===== src/rtl/pipe_hazard_ctrl_pkg.sv =====
// ---------------------------------------------------------------------------
// pipe_hazard_ctrl_pkg
// Shared pipeline definitions for the 5-stage IF/ID/EX/MEM/WB pipeline:
//   - opcode constants for the supported instructions (R-type, lw, sw, beqz)
//   - EX-stage operand forwarding select codes
//   - hazard controller FSM state enum
//   - helper telling whether an ID opcode reads its rt field
// ---------------------------------------------------------------------------
package pipe_hazard_ctrl_pkg;

    localparam logic [5:0] OP_RTYPE = 6'b000000;
    localparam logic [5:0] OP_LW    = 6'b100011;
    localparam logic [5:0] OP_SW    = 6'b101011;
    localparam logic [5:0] OP_BEQZ  = 6'b000100;

    localparam logic [1:0] FWD_RF  = 2'b00;
    localparam logic [1:0] FWD_MEM = 2'b01;
    localparam logic [1:0] FWD_WB  = 2'b10;

    typedef enum logic [1:0] {
        RUN      = 2'b00,
        LU_STALL = 2'b01,
        MEM_WAIT = 2'b10
    } hz_state_t;

    // lw and beqz only read rs; R-type and sw also read rt
    function automatic logic uses_rt(input logic [5:0] opcode);
        return (opcode == OP_RTYPE) || (opcode == OP_SW);
    endfunction

endpackage


===== src/rtl/pipe_hazard_ctrl_fwd_unit.sv =====
// ---------------------------------------------------------------------------
// fwd_unit
// EX-stage forwarding comparators. For each EX source register it selects
// the youngest in-flight producer: MEM result first, then WB result, else
// the register file. Register 0 is never forwarded.
// Ports:
//   ex_rs, ex_rt           in  source registers of the instruction in EX
//   mem_rd, mem_reg_write  in  destination / write enable held in MEM
//   wb_rd, wb_reg_write    in  destination / write enable held in WB
//   fwd_a, fwd_b           out operand selects (FWD_RF / FWD_MEM / FWD_WB)
// ---------------------------------------------------------------------------
module fwd_unit
    import pipe_hazard_ctrl_pkg::*;
(
    input  logic [4:0] ex_rs,
    input  logic [4:0] ex_rt,
    input  logic [4:0] mem_rd,
    input  logic       mem_reg_write,
    input  logic [4:0] wb_rd,
    input  logic       wb_reg_write,
    output logic [1:0] fwd_a,
    output logic [1:0] fwd_b
);

    // MEM holds the more recent value, so it wins over WB when both match
    function automatic logic [1:0] pick_src(input logic [4:0] src,
                                            input logic [4:0] m_rd,
                                            input logic       m_we,
                                            input logic [4:0] w_rd,
                                            input logic       w_we);
        if (m_we && (m_rd != 5'd0) && (m_rd == src))
            return FWD_MEM;
        else if (w_we && (w_rd != 5'd0) && (w_rd == src))
            return FWD_WB;
        else
            return FWD_RF;
    endfunction

    assign fwd_a = pick_src(ex_rs, mem_rd, mem_reg_write, wb_rd, wb_reg_write);
    assign fwd_b = pick_src(ex_rt, mem_rd, mem_reg_write, wb_rd, wb_reg_write);

endmodule


===== src/rtl/pipe_hazard_ctrl.sv =====
// ---------------------------------------------------------------------------
// pipe_hazard_ctrl
// Hazard and stall controller for the 5-stage pipeline. Detects load-use
// hazards between ID and EX, data-memory waits in MEM and taken branches in
// ID, and from these drives pipeline register enables, the IF/ID flush, the
// ID/EX bubble and the EX forwarding selects. A saturating counter records
// every cycle in which the PC is held.
//
// Build option: macro HAZARD_FWD_EN
//   defined   - forwarding from MEM/WB active; only a load in EX stalls ID
//   undefined - no forwarding (selects stay 00); ID stalls on any RAW
//               against a writing instruction in EX or MEM
//
// Ports:
//   clk, reset                      clock, async active-high reset
//   id_opcode, id_rs, id_rt         instruction in ID
//   beq_taken                       ID resolved a taken beqz
//   ex_rd, ex_rs, ex_rt             EX registers
//   ex_mem_read, ex_reg_write       EX control bits
//   mem_rd, mem_reg_write           MEM destination / write enable
//   wb_rd, wb_reg_write             WB destination / write enable
//   dmem_req, dmem_ready            data-memory handshake in MEM
//   pc_en, if_id_en, id_ex_en, ex_mem_en   pipeline register enables
//   if_id_flush, id_ex_bubble       NOP injection controls
//   fwd_a, fwd_b                    EX operand selects
//   stall_cnt                       saturating count of PC-held cycles
// ---------------------------------------------------------------------------
module pipe_hazard_ctrl
    import pipe_hazard_ctrl_pkg::*;
#(
    parameter int CNT_W = 16
) (
    input  logic             clk,
    input  logic             reset,
    input  logic [5:0]       id_opcode,
    input  logic [4:0]       id_rs,
    input  logic [4:0]       id_rt,
    input  logic             beq_taken,
    input  logic [4:0]       ex_rd,
    input  logic             ex_mem_read,
    input  logic             ex_reg_write,
    input  logic [4:0]       ex_rs,
    input  logic [4:0]       ex_rt,
    input  logic [4:0]       mem_rd,
    input  logic             mem_reg_write,
    input  logic [4:0]       wb_rd,
    input  logic             wb_reg_write,
    input  logic             dmem_req,
    input  logic             dmem_ready,
    output logic             pc_en,
    output logic             if_id_en,
    output logic             id_ex_en,
    output logic             ex_mem_en,
    output logic             if_id_flush,
    output logic             id_ex_bubble,
    output logic [1:0]       fwd_a,
    output logic [1:0]       fwd_b,
    output logic [CNT_W-1:0] stall_cnt
);

    hz_state_t  state, next_state;
    logic       id_rt_used;
    logic       ex_hits;
    logic       lu;
    logic       mw;
    logic [1:0] fwd_a_raw, fwd_b_raw;

    fwd_unit u_fwd (
        .ex_rs         (ex_rs),
        .ex_rt         (ex_rt),
        .mem_rd        (mem_rd),
        .mem_reg_write (mem_reg_write),
        .wb_rd         (wb_rd),
        .wb_reg_write  (wb_reg_write),
        .fwd_a         (fwd_a_raw),
        .fwd_b         (fwd_b_raw)
    );

    assign id_rt_used = uses_rt(id_opcode);
    assign ex_hits    = (ex_rd != 5'd0) &&
                        ((ex_rd == id_rs) || (id_rt_used && (ex_rd == id_rt)));
    assign mw         = dmem_req && !dmem_ready;

`ifdef HAZARD_FWD_EN
    logic unused_sink;

    // Only a load in EX cannot be covered by forwarding
    assign lu          = ex_mem_read && ex_hits;
    assign fwd_a       = reset ? FWD_RF : fwd_a_raw;
    assign fwd_b       = reset ? FWD_RF : fwd_b_raw;
    assign unused_sink = ex_reg_write;
`else
    logic mem_hits;
    logic unused_sink;

    // Without forwarding, ID must wait until the producer reaches WB;
    // the regfile is write-first so a WB producer needs no stall
    assign mem_hits    = (mem_rd != 5'd0) &&
                         ((mem_rd == id_rs) || (id_rt_used && (mem_rd == id_rt)));
    assign lu          = (ex_reg_write && ex_hits) || (mem_reg_write && mem_hits);
    assign fwd_a       = FWD_RF;
    assign fwd_b       = FWD_RF;
    assign unused_sink = ^{ex_mem_read, fwd_a_raw, fwd_b_raw};
`endif

    // State register; reset drops any pending stall immediately
    always_ff @(posedge clk or posedge reset) begin
        if (reset)
            state <= RUN;
        else
            state <= next_state;
    end

    // Next state plus pipeline controls. Controls depend only on the current
    // inputs so a stall takes effect in the same cycle it is detected; a
    // memory wait outranks load-use, which outranks a taken branch (the
    // branch re-resolves once ID is released).
    always_comb begin
        next_state   = state;
        pc_en        = 1'b1;
        if_id_en     = 1'b1;
        id_ex_en     = 1'b1;
        ex_mem_en    = 1'b1;
        if_id_flush  = 1'b0;
        id_ex_bubble = 1'b0;

        unique case (state)
            RUN: begin
                if (mw)
                    next_state = MEM_WAIT;
                else if (lu)
                    next_state = LU_STALL;
            end
            LU_STALL: next_state = mw ? MEM_WAIT : RUN;
            MEM_WAIT: begin
                if (!mw)
                    next_state = RUN;
            end
            default:  next_state = RUN;
        endcase

        if (reset) begin
            pc_en        = 1'b0;
            if_id_en     = 1'b0;
            id_ex_en     = 1'b0;
            ex_mem_en    = 1'b0;
            id_ex_bubble = 1'b1;
        end else if (mw) begin
            pc_en        = 1'b0;
            if_id_en     = 1'b0;
            id_ex_en     = 1'b0;
            ex_mem_en    = 1'b0;
        end else if (lu) begin
            pc_en        = 1'b0;
            if_id_en     = 1'b0;
            id_ex_bubble = 1'b1;
        end else if (beq_taken) begin
            if_id_flush  = 1'b1;
        end
    end

    // Stall-cycle counter: counts every cycle the PC is held, sticks at max
    always_ff @(posedge clk or posedge reset) begin
        if (reset)
            stall_cnt <= '0;
        else if (!pc_en && (stall_cnt != {CNT_W{1'b1}}))
            stall_cnt <= stall_cnt + CNT_W'(1);
    end

endmodule


===== config.mk =====
export PLATFORM = ihp-sg13g2
export DESIGN_NAME = pipe_hazard_ctrl
export DESIGN_NICKNAME = d
export VERILOG_FILES = /design/src/rtl/pipe_hazard_ctrl_pkg.sv /design/src/rtl/pipe_hazard_ctrl_fwd_unit.sv /design/src/rtl/pipe_hazard_ctrl.sv
export SDC_FILE = /design/constraint.sdc
export NUM_CORES = 1
export LEC_CHECK = 0
export BUFFER_PORTS_ARGS = -buffer_cell sg13g2_buf_4
export CORE_ASPECT_RATIO = 0.9
export CORE_MARGIN = 18
export CORE_UTILIZATION = 40
export CTS_BUF_LIST = sg13g2_buf_4 sg13g2_buf_8
export DETAILED_ROUTE_END_ITERATION = 16
export PLACE_DENSITY = 0.73
export SYNTH_ARGS = -nofsm -noshare
export SYNTH_HDL_FRONTEND = slang
export SYNTH_SLANG_ARGS = --single-unit

===== constraint.sdc =====
create_clock -name clk -period 3.69 [get_ports clk]
set_clock_uncertainty 0.1 [all_clocks]
set_input_delay 0.9225 -clock clk [delete_from_list [all_inputs] [get_ports clk]]
set_output_delay 0.9225 -clock clk [all_outputs]
set_load 0.05 [all_outputs]

; After elaboration in Yosys (flattened, before gate mapping)
; Index checks and enable logic that the tools add are counted.
[word_totals]
regBits = 16
output_inout_bits = 26
wordCells = 37
[classes]
add_sub_neg = 1
n_eq_ne = 6
mux = 12
n_reduce_logical = 17
[op_table]
columns = op, n
row1 = $eq 5x5->1, 4
row2 = $add 16x1->16 const B, 1
row3 = $ne 16x16->1 const B, 1
row4 = $mux 1, 12
row5 = $reduce_bool 5->1, 2
row6 = $logic_and 1x1->1, 8
row7 = $eq 6x6->1 const B, 1
row8 = $logic_not 6->1, 1
row9 = $logic_or 1x1->1, 4
row10 = $logic_not 1->1, 2

; Logic depth before layout (Yosys ltp)
[depth]
word_depth = 12
depth_mapped = 8
ltp_nobuf = 7

; Worst setup path after synthesis
; OpenSTA, ideal clock, no wires.
[synth_timing]
kind = input-to-output
start = in dmem_req
end = out if_id_flush
arrival_ps = 2110
required_time_ps = 2668
path_slack_ps = 557
stages = 5
cell_sequence = nor2b_1 nor2_1 nand3_1 inv_1 and2_1
[synth_via]
elab_chain_len = 3
[synth_rtl]
columns = element, line
row1 = start: declaration, pipe_hazard_ctrl.sv:48  ; input logic dmem_req,
row2 = $logic_and 1x1->1, pipe_hazard_ctrl.sv:82  ; assign mw = dmem_req && !dmem_ready;
row3 = $mux 1, pipe_hazard_ctrl.sv:148  ; end else if (mw) begin
row4 = $mux 1, pipe_hazard_ctrl.sv:142  ; if (reset) begin
row5 = end: declaration, pipe_hazard_ctrl.sv:54  ; output logic if_id_flush,
; No other way between the ends.

; Final worst setup path
[layout_timing]
start = in id_opcode[1]
end = out if_id_flush
[layout_via]
elab_chain_len = 10
elab_cells_between_ends = 15
classes_between = eq/ne (1) / mux (3) / reduce/logical (11)
[layout_rtl]
columns = element, line
row1 = start: declaration, pipe_hazard_ctrl.sv:35  ; input logic [5:0] id_opcode,
row2 = $eq 6x6->1 or $logic_not 6->1 (tied branches), pipe_hazard_ctrl_pkg.sv:28  ; return (opcode == OP_RTYPE) || (opcode == OP_SW);
row3 = $logic_or 1x1->1 *, pipe_hazard_ctrl_pkg.sv:28
row4 = "$logic_and 1x1->1, on equally long branches", "pipe_hazard_ctrl.sv:81, pipe_hazard_ctrl.sv:99"
row5 = "$logic_or 1x1->1, on equally long branches", "pipe_hazard_ctrl.sv:81, pipe_hazard_ctrl.sv:99"
row6 = "$logic_and 1x1->1, on equally long branches", "pipe_hazard_ctrl.sv:80, pipe_hazard_ctrl.sv:98"
row7 = $logic_and 1x1->1, pipe_hazard_ctrl.sv:100  ; assign lu = (ex_reg_write && ex_hits) || (mem_reg_write && mem_hits);
row8 = $logic_or 1x1->1 *, pipe_hazard_ctrl.sv:100
row9 = $mux 1 *, pipe_hazard_ctrl.sv:153  ; end else if (lu) begin
row10 = $mux 1 *, pipe_hazard_ctrl.sv:148
row11 = $mux 1 *, pipe_hazard_ctrl.sv:142
; Every way passes the cells marked *; elsewhere a longest branch is shown, timed or not.

==> flow_metrics.tcl <==
set metrics [dict create \
    status "finished, final reports clean" \
    setup_violations 0 \
    cp-end-kind "primary output" \
    overflow 0 \
    dp_hpwl_um 4070 \
    rsz0062_at_grt "false" \
    synth_common_cells "xor2_1 (26), dfrbpq_1 (16), inv_1 (8), nor2_1 (8), nor3_1 (8)" \
    holdWs_ns 0.199 \
    finalCritPeriodShare 0.824 \
    maxSlewViolCount 0 \
    insertion_delay_ns 0.19 \
    yosysSeqAreaShare 0.384 \
    postCtsSetupBuffers 0 \
    die_h_um 104 \
    worst_slew_pin_slew_ns 0.261 \
    grt_pass1_wl_um 7590 \
    area_growth_pct 40.8 \
    clk_pin_slew_ns 0.04 \
    cpMaxStageDelayCell "or4_1" \
    rrSetupSlack_ns 1.77 \
    cts_resized 0 \
    synth_top_area_share 0.384 \
    max_clock_freq_mhz 329 \
    drv_cap 0 \
    largest_reg_flops 16 \
    metal2Wirelength_um 2910 \
    slew_headroom 0.896 \
    clock_path_buffers 2 \
    wl_um 4640 \
    dr_wl_metal4_um 15 \
    synth_warnings 1 \
    rows 17 \
    cp_max_fo 4 \
    io_buffers 54 \
    nets 240 \
    drive_gt1_frac 0.367 \
    start_util 0.424 \
    avgSynthCellArea_sq_um 15.7 \
    num_antenna_cells 0 \
    cts_tree "built" \
    synthTopCellsByArea "dfrbpq_1 (38%), xor2_1 (18%), nor3_1 (3.6%)" \
    p_per_area_nw_per_um2 261 \
    tap_cells 0 \
    max_stage_delay_ns 0.21 \
    ir_drop_uv 1140 \
    cp.required_ns 2.67 \
    die_w_um 111 \
    crit_chain "buf_4 > or4_1 > a221oi_1 > a22oi_1 > or2_1 > nand3_1 > inv_1 > and2_1 > buf_4" \
    drt_iter0_markers 45 \
    largestRegisters "stall_cnt (16)" \
    cts_buffers 5 \
    cp-start-kind "input pin" \
    top_register "stall_cnt" \
    via_count 977 \
    synth.largest_area_cell "dfrbpq_1" \
    p_total_mw 0.749 \
    cts_sinks 16 \
    ant_nets 0 \
    gp_congestion 0.483 \
    path_buf_inv 3 \
    routedWlPerCell_um 24.7 \
    finalSetupTns_ns 0 \
    metal3WireLength_um 1720 \
    grtUsageTotal 0.0603 \
    core_area_sq_um 4810 \
    cts_max_level 2 \
    cts-root-buf "buf_4" \
    netlist_instances 130 \
    yosysMostFrequentCell "xor2_1" \
    hold_viol_final 0 \
    antenna_found_initial 0 \
    layout_min_cycle_time_ns 3.04 \
    synth_area_sq_um 2040 \
    first_pass_iters 4 \
    critPathKind "in -> out" \
    dieArea_sq_um 11500 \
    holdBufCountCts 0 \
    leakagePower_nw 142 \
    arrival_ns 2.02 \
    ys_seq_elements 16 \
    via_per_inst 5.20 \
    ys_dominant_reg_cell "dfrbpq_1" \
    crit_top_cell "buf_4" \
    grt_pass1_vias 1141 \
    ys_types 28 \
    fin_util 0.597 \
    io_pins 76 \
    grt_max_degree 8 \
    min_path_type "reg -> reg" \
    drv_fanout 0 \
    critPathTopFamily "simple AND/OR/NAND/NOR gates" \
    drcViolationCount 0 \
]
[final cells by class]
| type | instances | area (sq um) |
|---|---|---|
| inverter | 8 | 43.5 |
| fill | 260 | 1940 |
| tie | 4 | 29.0 |
| clock buffer | 5 | 72.6 |
| timing repair buffer | 57 | 806 |
| multi-input combinational | 98 | 1140 |
| sequential | 16 | 784 |
[metal layers]
metal / up-vias / share of wire / GRT usage
Metal1: 558 / - / -
Metal2: 413 / 0.63 / 0.169
Metal5: - / 0 / 0
Metal4: 0 / 0.0032 / 0
Metal3: 6 / 0.37 / 0.0834
[cells in the final DEF (no fill, tap or decap), drive strengths merged]
cell    synthesis  layout
nand2b          1       1
nor3           10      10
nand3           4       4
nand2           6       6
nand3b          1       1
nand4           4       4
inv             8       8
nor4            3       3
or2             6       6
a21o            1       1
and2            3       3
o21ai           3       3
xor2           26      26
nor2b           2       2
buf             7      62
xnor2           5       5
nor2           14      14
a221oi          2       2
dfrbpq         16      16
a22oi           2       2
tielo           1       4
or4             3       3
mux2            2       2
[metrics by stage]
step,cells,setup WS (ns),cell area [sq um]
floorplan,133,0.557,2060
global placement,183,0.645,2800
detailed placement,183,0.632,2800
CTS,188,0.625,2870
global route,188,0.532,2870
finish,188,0.648,2870
[worst register-to-register path, stage delays in order (launching register included)]
cell and delay, ns:
dfrbpq_1 0.23, nand4_1 0.24, or2_2 0.24, nor4_2 0.24, nor3_1 0.09, nor3_2 0.23, buf_1 0.25, nor3_2 0.07
xor2_1 0.11
[report_power, final]
group	internal [mW]	switching (mW)	total (mW)
combinational	0.122	0.179	0.301
clock	0.0496	0.0401	0.0898
sequential	0.318	0.0398	0.358
[cells by family (layout without fill, tap and decap cells)]
group	after synthesis	count (layout)	synth area share
XOR/XNOR	31	31	0.220
multiplexers	2	2	0.0178
other	1	4	0.00356
AND/OR/NAND/NOR	57	57	0.276
buffers and inverters	15	70	0.0542
AO/OA/AOI/OAI	8	8	0.0444
flip-flops	16	16	0.384
[path summary, 6_finish.rpt]
check                                     startpoint                   endpoint  cells past startpoint
hold reg to reg            stall_cnt[10]$_DFFE_PP0P_  stall_cnt[10]$_DFFE_PP0P_                      1
setup reg to reg            stall_cnt[0]$_DFFE_PP0P_   stall_cnt[3]$_DFFE_PP0P_                      8
min in group asynchronous                      reset   stall_cnt[2]$_DFFE_PP0P_                      2
setup / recovery                        id_opcode[1]                if_id_flush                      9
hold / removal             stall_cnt[10]$_DFFE_PP0P_  stall_cnt[10]$_DFFE_PP0P_                      1
max in group asynchronous                      reset   stall_cnt[9]$_DFFE_PP0P_                      3
(Power assumes the default switching activity.)
